**config.mk**
```make
export PLATFORM = ihp-sg13g2
export DESIGN_NAME = mem_port_arbiter
export DESIGN_NICKNAME = d
export VERILOG_FILES = /design/src/rtl/mem_port_arbiter.sv
export SDC_FILE = /design/constraint.sdc
export NUM_CORES = 1
export LEC_CHECK = 0
export BUFFER_PORTS_ARGS = -buffer_cell sg13g2_buf_1
export CAP_MARGIN = 10
export CELL_PAD_IN_SITES_DETAIL_PLACEMENT = 0
export CELL_PAD_IN_SITES_GLOBAL_PLACEMENT = 1
export CORE_ASPECT_RATIO = 1.75
export CORE_MARGIN = 20
export CORE_UTILIZATION = 43
export CTS_CLUSTER_SIZE = 6
export DETAILED_ROUTE_END_ITERATION = 8
export PLACE_DENSITY = 0.95
export SETUP_SLACK_MARGIN = 0.2
export SLEW_MARGIN = 20
export SYNTH_ARGS = -nofsm -noshare
export SYNTH_HDL_FRONTEND = slang
export SYNTH_SLANG_ARGS = --single-unit
export TNS_END_PERCENT = 50
```
**constraint.sdc**
```tcl
create_clock -name clk -period 2.5 [get_ports clk]
set_input_delay 0.5 -clock clk [delete_from_list [all_inputs] [get_ports clk]]
set_output_delay 0.5 -clock clk [all_outputs]
set_load 0.05 [all_outputs]
```
**src/rtl/mem_port_arbiter.sv**
```systemverilog
// mem_port_arbiter
//   Merges the core's instruction read port and data read/write port onto a
//   single word-wide memory port. One request is granted at a time, its
//   fields are latched and held until the memory answers, and the answer is
//   returned as a one-cycle response pulse to the side that was granted.
//
// Ports
//   clk, rst_n                        clock, async active-low reset
//   inst_read_i, inst_addr_i          instruction read request
//   inst_resp_o, inst_rdata_o         instruction completion pulse / data
//   data_read_i, data_write_i         data-side read / write request
//   data_addr_i, data_wdata_i,
//   data_byte_enable_i                data-side address / write word / mask
//   data_resp_o, data_rdata_o         data completion pulse / read data
//   mem_read_o, mem_write_o           unified-port strobes
//   mem_addr_o, mem_wdata_o,
//   mem_byte_enable_o                 latched request fields
//   mem_rdata_i, mem_resp_i           memory read data / completion
//
// state     | meaning
// ----------+-------------------------------------------------------------
// IDLE      | no transaction; arbitrate pending requests
// INST_BUSY | instruction read outstanding on the memory port
// DATA_BUSY | data read or write outstanding on the memory port
// RESP      | pulse the granted side's resp for one cycle
module mem_port_arbiter #(
    parameter int ADDR_W = 16,
    parameter int DATA_W = 16,
    parameter int MASK_W = 2
) (
    input  logic              clk,
    input  logic              rst_n,

    input  logic              inst_read_i,
    input  logic [ADDR_W-1:0] inst_addr_i,
    output logic              inst_resp_o,
    output logic [DATA_W-1:0] inst_rdata_o,

    input  logic              data_read_i,
    input  logic              data_write_i,
    input  logic [ADDR_W-1:0] data_addr_i,
    input  logic [DATA_W-1:0] data_wdata_i,
    input  logic [MASK_W-1:0] data_byte_enable_i,
    output logic              data_resp_o,
    output logic [DATA_W-1:0] data_rdata_o,

    output logic              mem_read_o,
    output logic              mem_write_o,
    output logic [ADDR_W-1:0] mem_addr_o,
    output logic [DATA_W-1:0] mem_wdata_o,
    output logic [MASK_W-1:0] mem_byte_enable_o,
    input  logic [DATA_W-1:0] mem_rdata_i,
    input  logic              mem_resp_i
);

    typedef enum logic [1:0] {
        IDLE      = 2'd0,
        INST_BUSY = 2'd1,
        DATA_BUSY = 2'd2,
        RESP      = 2'd3
    } state_t;

    state_t            state_q, state_d;
    logic              last_data_q, last_data_d;    // 1: data side won last grant
    logic              rd_strobe_q, rd_strobe_d;
    logic              wr_strobe_q, wr_strobe_d;
    logic [ADDR_W-1:0] addr_q, addr_d;
    logic [DATA_W-1:0] wdata_q, wdata_d;
    logic [MASK_W-1:0] mask_q, mask_d;
    logic [DATA_W-1:0] inst_rdata_q, inst_rdata_d;
    logic [DATA_W-1:0] data_rdata_q, data_rdata_d;

    logic inst_pend;
    logic data_pend;

    assign inst_pend = inst_read_i;
    assign data_pend = data_read_i | data_write_i;

    always_comb begin
        state_d      = state_q;
        last_data_d  = last_data_q;
        rd_strobe_d  = rd_strobe_q;
        wr_strobe_d  = wr_strobe_q;
        addr_d       = addr_q;
        wdata_d      = wdata_q;
        mask_d       = mask_q;
        inst_rdata_d = inst_rdata_q;
        data_rdata_d = data_rdata_q;

        case (state_q)
            IDLE: begin
                // On a tie the side that did not win last time gets the port.
                if (data_pend && (!inst_pend || !last_data_q)) begin
                    state_d     = DATA_BUSY;
                    last_data_d = 1'b1;
                    addr_d      = data_addr_i;
                    wdata_d     = data_wdata_i;
                    // A simultaneous read+write is served as a write.
                    rd_strobe_d = ~data_write_i;
                    wr_strobe_d = data_write_i;
                    mask_d      = data_write_i ? data_byte_enable_i : '1;
                end else if (inst_pend) begin
                    state_d     = INST_BUSY;
                    last_data_d = 1'b0;
                    addr_d      = inst_addr_i;
                    wdata_d     = '0;
                    rd_strobe_d = 1'b1;
                    wr_strobe_d = 1'b0;
                    mask_d      = '1;
                end
            end
            INST_BUSY, DATA_BUSY: begin
                if (mem_resp_i) begin
                    if (rd_strobe_q) begin
                        if (state_q == INST_BUSY) begin
                            inst_rdata_d = mem_rdata_i;
                        end else begin
                            data_rdata_d = mem_rdata_i;
                        end
                    end
                    rd_strobe_d = 1'b0;
                    wr_strobe_d = 1'b0;
                    state_d     = RESP;
                end
            end
            RESP: begin
                state_d = IDLE;
            end
            default: begin
                state_d = IDLE;
            end
        endcase
    end

    always_ff @(posedge clk or negedge rst_n) begin
        if (!rst_n) begin
            state_q      <= IDLE;
            last_data_q  <= 1'b0;
            rd_strobe_q  <= 1'b0;
            wr_strobe_q  <= 1'b0;
            addr_q       <= '0;
            wdata_q      <= '0;
            mask_q       <= '0;
            inst_rdata_q <= '0;
            data_rdata_q <= '0;
        end else begin
            state_q      <= state_d;
            last_data_q  <= last_data_d;
            rd_strobe_q  <= rd_strobe_d;
            wr_strobe_q  <= wr_strobe_d;
            addr_q       <= addr_d;
            wdata_q      <= wdata_d;
            mask_q       <= mask_d;
            inst_rdata_q <= inst_rdata_d;
            data_rdata_q <= data_rdata_d;
        end
    end

    assign mem_read_o        = rd_strobe_q;
    assign mem_write_o       = wr_strobe_q;
    assign mem_addr_o        = addr_q;
    assign mem_wdata_o       = wdata_q;
    assign mem_byte_enable_o = mask_q;

    assign inst_rdata_o = inst_rdata_q;
    assign data_rdata_o = data_rdata_q;
    assign inst_resp_o  = (state_q == RESP) && !last_data_q;
    assign data_resp_o  = (state_q == RESP) &&  last_data_q;

endmodule

```
==> results.json, run 1 <==
{
  "outcome": "complete, but fails checks",
  "violations": "fanout limit",
  "synth.area.top_cells": "dfrbpq_1, mux2_1, o21ai_1, nand3_1, buf_16",
  "cp_slowest_stage_delay_ns": 0.28,
  "ys_types": 19,
  "via_per_inst": 5.36,
  "track_usage_pct": 7.11,
  "synthCells": 228,
  "syn_avg_cell_area_um2": 24.8,
  "period_needed_ns": 1.50,
  "cts-hold-fix-buffers": 0,
  "crit_type": "primary input to register",
  "final-max-slew-violation-count": 0,
  "io_buffers": 141,
  "finalHoldViolations": 0,
  "critPathCaptureType": "register",
  "cp_max_fo": 8,
  "antenna_found_initial": 0,
  "yosysMostFrequentCell": "dfrbpq_1",
  "peakVddDrop_v": 0.00476,
  "max_freq_mhz": 668,
  "drv_fanout": 1,
  "detail_route.wirelength_um": 12300,
  "use_metal3_pct": 10.0,
  "setup_viol": 0,
  "vias": 2194,
  "dp.cells": 383,
  "drc": 0,
  "cp_slowest_cell": "nor3_1",
  "dieArea_um2": 24300,
  "cp_top_family": "buffers and inverters",
  "fp.coreArea_um2": 12700,
  "synth_top_area_share_pct": 61.4,
  "finalSetupTns_ns": 0,
  "h-tree-depth": 4,
  "reg2reg_from": "state_q[0]",
  "postRouteAntennaNets": 0,
  "clock_skew_ns": 0.00400,
  "synth-seq-cells": 71,
  "drive_above_1_share_pct": 7.09,
  "power_leakage_nw": 396,
  "min_to": "mem_wdata_o[5]",
  "root_buffer": "buf_8",
  "nNetsFinal": 474,
  "worstPathRequired_ns": 2.65,
  "cts_buffers": 17,
  "cts_resized": 0,
  "grt_pass1_wl_um": 18000,
  "synth_flop_cell": "dfrbpq_1",
  "fin_crit_sh_pct": 59.9,
  "insertion_delay_ns": 0.29,
  "cts_buffer_depth": 2,
  "syn_area_um2": 5660,
  "rrSetupSlack_ns": 1.10,
  "worstHoldStart": "mem_wdata_o[5]",
  "fp.dieH_um": 192,
  "cts.sinks": 71,
  "path_cells": "buf_1 > nor3_1 > nor3_1 > buf_2 > buf_1 > buf_1 > nand3_1 > o21ai_1",
  "tap_cells": 0,
  "rsz0062_at_grt": "no",
  "crit_buf_inv": 4,
  "cp.arrival_ns": 1.65,
  "drv_cap": 0,
  "powerDensity_nw_per_um2": 776,
  "synth_seq_area_share_pct": 61.4,
  "num_rows": 39,
  "reg2reg_depth": 6,
  "dp_hpwl_um": 9970,
  "start_kind": "primary input",
  "cts.reportedPaths.clkPinSlew_ns": 0.03,
  "startpoint": "data_write_i",
  "place_congestion": 0.569,
  "final_cells": 409,
  "antenna_cells": 0,
  "min_path_type": "register to register",
  "wl_per_cell_um": 30.1,
  "dr.first_iter.drc_count": 122,
  "cp_common_cell": "buf_1",
  "grt_util_metal2_pct": 19.3,
  "area_growth_pct": 30.0,
  "io_pins": 142,
  "cts_tree": "built",
  "grt_pass1_vias": 2372,
  "slew_headroom_pct": 86.7,
  "grtUsagemetal4_pct": 0.330,
  "dr.pass1.iters": 4,
  "reg2reg_to": "mem_wdata_o[10]",
  "hold_depth": 2,
  "grt_max_degree": 17,
  "synth_common_cells": "dfrbpq_1, mux2_1, o21ai_1",
  "yosys.area.top_type": "dfrbpq_1",
  "die_w_um": 127,
  "syn-num-nets": 300,
  "tightest_slew_ns": 0.335,
  "overflow": 0,
  "cts_setup_buffers": 0,
  "ys_warn_count": 1,
  "grt_busiest_layer": "Metal2",
  "initial_core_util_pct": 44.4
}
==> cell usage in the layout (no fill, tap or decap) <==
master    count
buf_1       168
dfrbpq_1     71
mux2_1       59
inv_1        28
o21ai_1      23
nand3_1      18
buf_16       16
mux2_2        6
nand2_1       4
and3_1        3
nor2b_2       3
nor2_1        2
nor3_1        2
or3_2         1
nand2_2       1
a21oi_1       1
a221oi_1      1
buf_8         1
buf_2         1
==> stage by stage <==
step,total power [mW],instance area [um2],worst slack [ns],hold slack [ns],utilization (%)
after global placement,4.33,6560,0.791,0.287,51.5
after floorplan,3.96,5660,1.32,0.328,-
after global routing,5.93,7360,0.928,0.311,57.8
after detailed placement,4.38,6560,0.714,0.287,51.5
after CTS,5.76,7360,1.01,0.297,57.8
final,5.71,7360,1.00,0.294,57.8
==> layer usage <==
metal / vias to the layer above / routed length [um]
Metal1: 1207 / -
Metal2: 960 / 6990
Metal3: 27 / 5100
Metal4: 0 / 209
Metal5: - / 0
==> worst max-delay path by stage <==
stage / end / slack, ns / depth (start not counted)
after floorplan: mem_addr_o[10] / 1.32 / 6
after global placement: mem_wdata_o[10] / 0.79 / 8
after detailed placement: mem_wdata_o[10] / 0.71 / 8
after CTS: mem_wdata_o[10] / 1.01 / 8
after global routing: mem_wdata_o[10] / 0.93 / 8
final: mem_wdata_o[10] / 1.00 / 8
==> worst reg2reg max path, delay by kind of cell, from the launching register on <==
| kind | cells | stage delay (ns) |
|---|---|---|
| simple gates | 2 | 0.43 |
| buf+inv | 3 | 0.55 |
| flops | 1 | 0.22 |
| compound gates | 1 | 0.06 |
==> state kept, by name (all words and copies together), names as in the netlist <==
name               cells
data_rdata_o          16
inst_rdata_o          16
last_data_q            1
mem_addr_o            16
mem_byte_enable_o      2
mem_read_o             1
mem_wdata_o           16
mem_write_o            1
state_q                2
==> power breakdown <==
part,switching (mW),internal [mW]
Clock,0.381,0.966
Sequential,0.191,2.28
Combinational,1.30,0.590
Total,1.87,3.83
==> cell families (layout without fill, tap and decap cells) <==
logic type	Yosys count	count (layout)	share of synthesized area [%]
AND/OR/NAND/NOR	34	34	5.77
buffers and inverters	33	214	7.66
AO/OA/AOI/OAI	25	25	4.10
flip-flops	71	71	61.4
multiplexers	65	65	21.0
==> area by class of cell <==
class / instances / area, um2
clock buffer: 17 / 749
timing repair buffer: 169 / 1230
fill: 633 / 5380
inverter: 19 / 103
multi-input combinational: 124 / 1750
clock inverter: 9 / 49.0
sequential: 71 / 3480
(Power assumes the default switching activity.)
==> run 2, diff against run 1 <==
Settings changed: CORE_UTILIZATION 43 to 40, PLACE_DENSITY 0.95 to 0.89.
Clock period 2.5 ns to 1.51 ns, I/O delays scaled along.
==> run 2 against run 1 <==
The flow still finishes with violations (fanout limit); non-clock buffer count grew 5; worst setup slack lost 0.68 ns; power grew 65%; combinational power grew 67%; sequential share of layout area shrank 0.39 points.
==> results.json, run 2 (synthesized netlist as in run 1, its figures left out) <==
{
  "outcome": "complete, but fails checks",
  "violations": "fanout limit",
  "antenna_found_initial": 0,
  "io_pins": 142,
  "antenna_cells": 0,
  "reg2reg_from": "last_data_q",
  "wl_metal2_um": 6830,
  "startpoint": "state_q[1]",
  "crit_type": "register to output port",
  "max_freq_mhz": 844,
  "num_rows": 40,
  "start_kind": "register",
  "fin_crit_sh_pct": 78.4,
  "h-tree-depth": 4,
  "final_cell_mix": "buf_1, dfrbpq_1, mux2_1",
  "cts.sinks": 71,
  "drv_cap": 0,
  "dp_hpwl_um": 9980,
  "root_buffer": "buf_8",
  "initial_core_util_pct": 41.7,
  "power_leakage_nw": 437,
  "finalSetupTns_ns": 0,
  "final-max-slew-violation-count": 0,
  "fp.coreArea_um2": 13600,
  "detail_route.wirelength_um": 12100,
  "critPathCaptureType": "output port",
  "overflow": 0,
  "dieArea_um2": 25600,
  "cts_buffers": 17,
  "reg2reg_depth": 6,
  "cts_resized": 0,
  "via_per_inst": 5.43,
  "crit_end": "inst_resp_o",
  "insertion_delay_ns": 0.30,
  "io_buffers": 141,
  "dr.first_iter.drc_count": 124,
  "final_common_cell": "buf_1",
  "cts-hold-fix-buffers": 0,
  "post_dp_cell_area_um2": 6620,
  "n_fill_cell": 730,
  "final_area_um2": 7420,
  "wl_metal4_um": 68,
  "die_w_um": 130,
  "cts_buffer_depth": 2,
  "worstHoldStart": "data_wdata_i[10]",
  "vias": 2248,
  "place_congestion": 0.592,
  "clock_skew_ns": 0.0103,
  "dr.pass1.iters": 4,
  "slew_headroom_pct": 89.6,
  "cts_tree": "built",
  "nNetsFinal": 479,
  "setup_viol": 0,
  "tightest_slew_ns": 0.260,
  "reg2reg_to": "mem_wdata_o[8]",
  "worstPathRequired_ns": 1.21,
  "grt_pass1_wl_um": 18300,
  "tap_cells": 0,
  "area_growth_pct": 31.1,
  "fp.dieH_um": 197,
  "grt_max_degree": 17,
  "peakVddDrop_v": 0.00949,
  "track_usage_pct": 6.70,
  "cts.reportedPaths.clkPinSlew_ns": 0.03,
  "cp_max_fo": 6,
  "wl_per_cell_um": 29.3,
  "cp.arrival_ns": 0.88,
  "period_needed_ns": 1.18,
  "drive_above_1_share_pct": 8.45,
  "finalHoldViolations": 0,
  "powerDensity_nw_per_um2": 1270,
  "fin_util_pct": 54.7,
  "rsz0062_at_grt": "no",
  "wl_metal3_um": 5210,
  "rrSetupSlack_ns": 0.33,
  "grt_pass1_vias": 2454,
  "drv_fanout": 1,
  "postRouteAntennaNets": 0,
  "min_path_type": "primary input to register",
  "drc": 0,
  "cts_setup_buffers": 0
}
==> run 2: cell count changes in the layout (fill, tap and decap cells not counted) <==
cell / change
buf_8: +1
buf_2: +5
buf_1: -1
==> run 2: report_power, final <==
part / switching [mW] / total [mW] / internal [mW]
sequential: 0.280 / 4.05 / 3.77
combinational: 2.15 / 3.15 / 0.999
clock: 0.630 / 2.23 / 1.60
==> run 2: stage by stage <==
stage	cells	hold WS, ns	total power, mW	worst slack, ns
CTS	414	0.155	9.52	0.290
floorplan	228	0.328	6.55	0.529
global route	414	0.133	9.82	0.208
detailed placement	388	0.285	7.27	0.131
finish	414	0.167	9.43	0.326
global placement	388	0.286	7.20	0.182
==> run 2: worst min path at each step <==
stage	cells past startpoint	endpoint
detailed placement	2	mem_write_o
floorplan	1	last_data_q
global placement	2	mem_wdata_o[15]
global route	3	mem_wdata_o[6]
CTS	3	mem_wdata_o[10]
finish	3	mem_wdata_o[10]
==> run 2: routing by layer <==
metal   up-vias  part of all wire, %  track usage, %
Metal5        -                    0               0
Metal4        0                 0.56               0
Metal3       22                   43            9.85
Metal2     1011                   56            18.1
Metal1     1215                    -               -
==> run 2: final cells by class <==
| cell class | count | area (um2) | area share [%] |
|---|---|---|---|
| multi-input combinational | 124 | 1750 | 23.6 |
| sequential | 71 | 3480 | 46.9 |
| clock buffer | 17 | 749 | 10.1 |
| clock inverter | 9 | 49.0 | 0.660 |
| inverter | 19 | 103 | 1.39 |
| timing repair buffer | 174 | 1290 | 17.4 |
==> run 2: critical path, cell delays in order, from the launching register on <==
cell and delay [ns]:
dfrbpq_1 0.23, nand2_1 0.08, nor2_1 0.07, buf_1 0.22
==> run 3, diff against run 2 <==
Settings changed: ABC_AREA set to 1, CORE_UTILIZATION 40 to 34, PLACE_DENSITY 0.89 to 0.85.
Clock period 1.51 ns to 1 ns, I/O delays scaled along.
==> run 3 against run 2 <==
Clock-buffer cell count stayed put; largest cell class unchanged; the run still ends with fanout limit unresolved; sequential share of layout area decreased by 10 points; first-iteration DRC count increased by 91%; critical path depth unchanged.
==> results.json, run 3 <==
{
  "synth-seq-cells": 71,
  "cp_slowest_cell": "dfrbpq_2",
  "wl_metal2_um": 9710,
  "dr.pass1.iters": 4,
  "cp_slowest_stage_delay_ns": 0.19,
  "peakVddDrop_v": 0.0230,
  "grt_max_degree": 17,
  "cts_buffers": 17,
  "nNetsFinal": 654,
  "finalHoldViolations": 0,
  "hold_depth": 3,
  "synth_flop_cell": "dfrbpq_1",
  "period_needed_ns": 0.954,
  "crit_end": "inst_resp_o",
  "fp.coreArea_um2": 16400,
  "yosys.area.top_type": "dfrbpq_1",
  "overflow": 0,
  "via_per_inst": 5.55,
  "postRouteAntennaNets": 0,
  "place_ws_ns": -0.0910,
  "clock_skew_ns": 0.00356,
  "drive_above_1_share_pct": 35.8,
  "power_frac_seq_pct": 37.8,
  "syn_avg_cell_area_um2": 16.2,
  "die_w_um": 139,
  "post_dp_cell_area_um2": 7190,
  "reg2reg_depth": 6,
  "critPathCaptureType": "output port",
  "io_buffers": 141,
  "reg2reg_to": "data_rdata_o[9]",
  "rrSetupSlack_ns": 0.05,
  "path_cells": "nand2_2 > nor2_2 > buf_8",
  "vias": 3268,
  "cts.reportedPaths.clkPinSlew_ns": 0.03,
  "whs_ns": 0.0777,
  "drc": 0,
  "synthCells": 358,
  "insertion_delay_ns": 0.29,
  "sw_frac_of_total_pct": 32.4,
  "h-tree-depth": 4,
  "dr.first_iter.drc_count": 237,
  "tap_cells": 0,
  "synth_seq_area_share_pct": 60.1,
  "slew_headroom_pct": 90.5,
  "p_sw_mw": 5.84,
  "crit_buf_inv": 1,
  "antenna_found_initial": 0,
  "internal-power_mw": 12.2,
  "final_common_cell": "buf_1",
  "startpoint": "state_q[1]",
  "worstPathRequired_ns": 0.80,
  "synth_top_area_share_pct": 60.1,
  "cp.arrival_ns": 0.75,
  "io_pins": 142,
  "fin_crit_sh_pct": 95.4,
  "syn-num-nets": 430,
  "dp_hpwl_um": 11600,
  "place_congestion": 0.561,
  "wl_per_cell_um": 29.4,
  "cp_top_family": "flip-flops",
  "path_depth": 3,
  "synth_common_cells": "nand2_1, dfrbpq_1, inv_1",
  "root_buffer": "buf_8",
  "final_area_um2": 9800,
  "cts-hold-fix-buffers": 0,
  "detail_route.wirelength_um": 17300,
  "final_cell_mix": "buf_1, buf_8, nand2_1",
  "min_path_type": "primary input to register",
  "drv_cap": 0,
  "start_kind": "register",
  "n_fill_cell": 801,
  "ys_warn_count": 1,
  "ys_types": 16,
  "cp_max_fo": 3,
  "drv_fanout": 1,
  "reg2reg_from": "state_q[0]",
  "crit_type": "register to output port",
  "powerDensity_nw_per_um2": 1840,
  "tightest_slew_ns": 0.238,
  "fin_ws_ns": 0.0458,
  "initial_core_util_pct": 35.4,
  "wl_metal4_um": 588,
  "outcome": "complete, but fails checks",
  "max_freq_mhz": 1050,
  "p_clk_share_pct": 19.2,
  "rsz0062_at_grt": "yes",
  "dieArea_um2": 29500,
  "yosysMostFrequentCell": "nand2_1",
  "cts_buffer_depth": 2,
  "power_leakage_nw": 530,
  "cts.sinks": 71,
  "topRoutingLayerUsed": "Metal4",
  "wl_metal3_um": 7050,
  "grt_pass1_vias": 3316,
  "num_rows": 44,
  "power_mw": 18.0,
  "cts_tree": "built",
  "fp.dieH_um": 213,
  "track_usage_pct": 7.66,
  "final-max-slew-violation-count": 0,
  "synth.area.top_cells": "dfrbpq_1, nand2_1, o21ai_1, nand3_1, inv_1",
  "antenna_cells": 0,
  "setup_viol": 0,
  "grt_pass1_wl_um": 24600,
  "violations": "fanout limit",
  "area_growth_pct": 69.3,
  "power.share.combinational_pct": 42.9,
  "syn_area_um2": 5790
}
run 3: worst min-delay path: stages:
cell	delay, ns
buf_1	0.05
inv_1	0.03
o21ai_1	0.05
run 3: worst min path at each step:
stage	start	to	slack [ns]
final	data_wdata_i[13]	mem_wdata_o[13]	0.08
after global routing	data_wdata_i[13]	mem_wdata_o[13]	0.06
after CTS	data_wdata_i[1]	mem_wdata_o[1]	0.06
after detailed placement	mem_wdata_o[13]	mem_wdata_o[13]	0.28
after global placement	inst_rdata_o[2]	inst_rdata_o[2]	0.28
after floorplan	rst_n	data_rdata_o[0]	0.30
run 3: kinds of logic (layout without fill, tap and decap cells):
| family | after synthesis | after routing | share of synthesized area, % |
|---|---|---|---|
| AND/OR/NAND/NOR | 161 | 161 | 22.3 |
| buffers and inverters | 74 | 305 | 9.34 |
| flip-flops | 71 | 71 | 60.1 |
| AO/OA/AOI/OAI | 52 | 52 | 8.25 |
run 3: area by class of cell:
type / count / area [um2] / share of cell area (%)
inverter: 56 / 318 / 3.24
clock buffer: 17 / 749 / 7.65
multi-input combinational: 213 / 1780 / 18.2
timing repair buffer: 223 / 3290 / 33.6
sequential: 71 / 3610 / 36.8
clock inverter: 9 / 49.0 / 0.500
run 3: repair_timing:
action / in CTS / in global routing
setup buffers: 20 / 17
endpoints found under the setup margin: 137 / 143
pin swaps: 5 / 29
resized for setup: 247 / 71
run 3: metal layers:
metal   vias to the layer above  track usage (%)
Metal1                     1634                -
Metal2                     1531             20.6
Metal3                      103             11.1
Metal4                        0            0.158
Metal5                        -                0
run 3: metrics by stage:
step                setup TNS (ns)  std cells  util [%]
floorplan                        0        358         -
global placement                 0        525      43.9
detailed placement          -0.182        526      43.9
CTS                              0        572      56.8
global route               -0.0294        589      59.9
finish                           0        589      59.9
run 3: power groups by stage:
stage / sequential, mW / combinational, mW / clock (mW)
finish: 6.82 / 7.74 / 3.47
global route: 6.91 / 8.16 / 3.62
CTS: 6.68 / 7.08 / 3.49
detailed placement: 6.27 / 5.04 / 0
global placement: 6.23 / 4.96 / 0
floorplan: 8.28 / 1.44 / 0
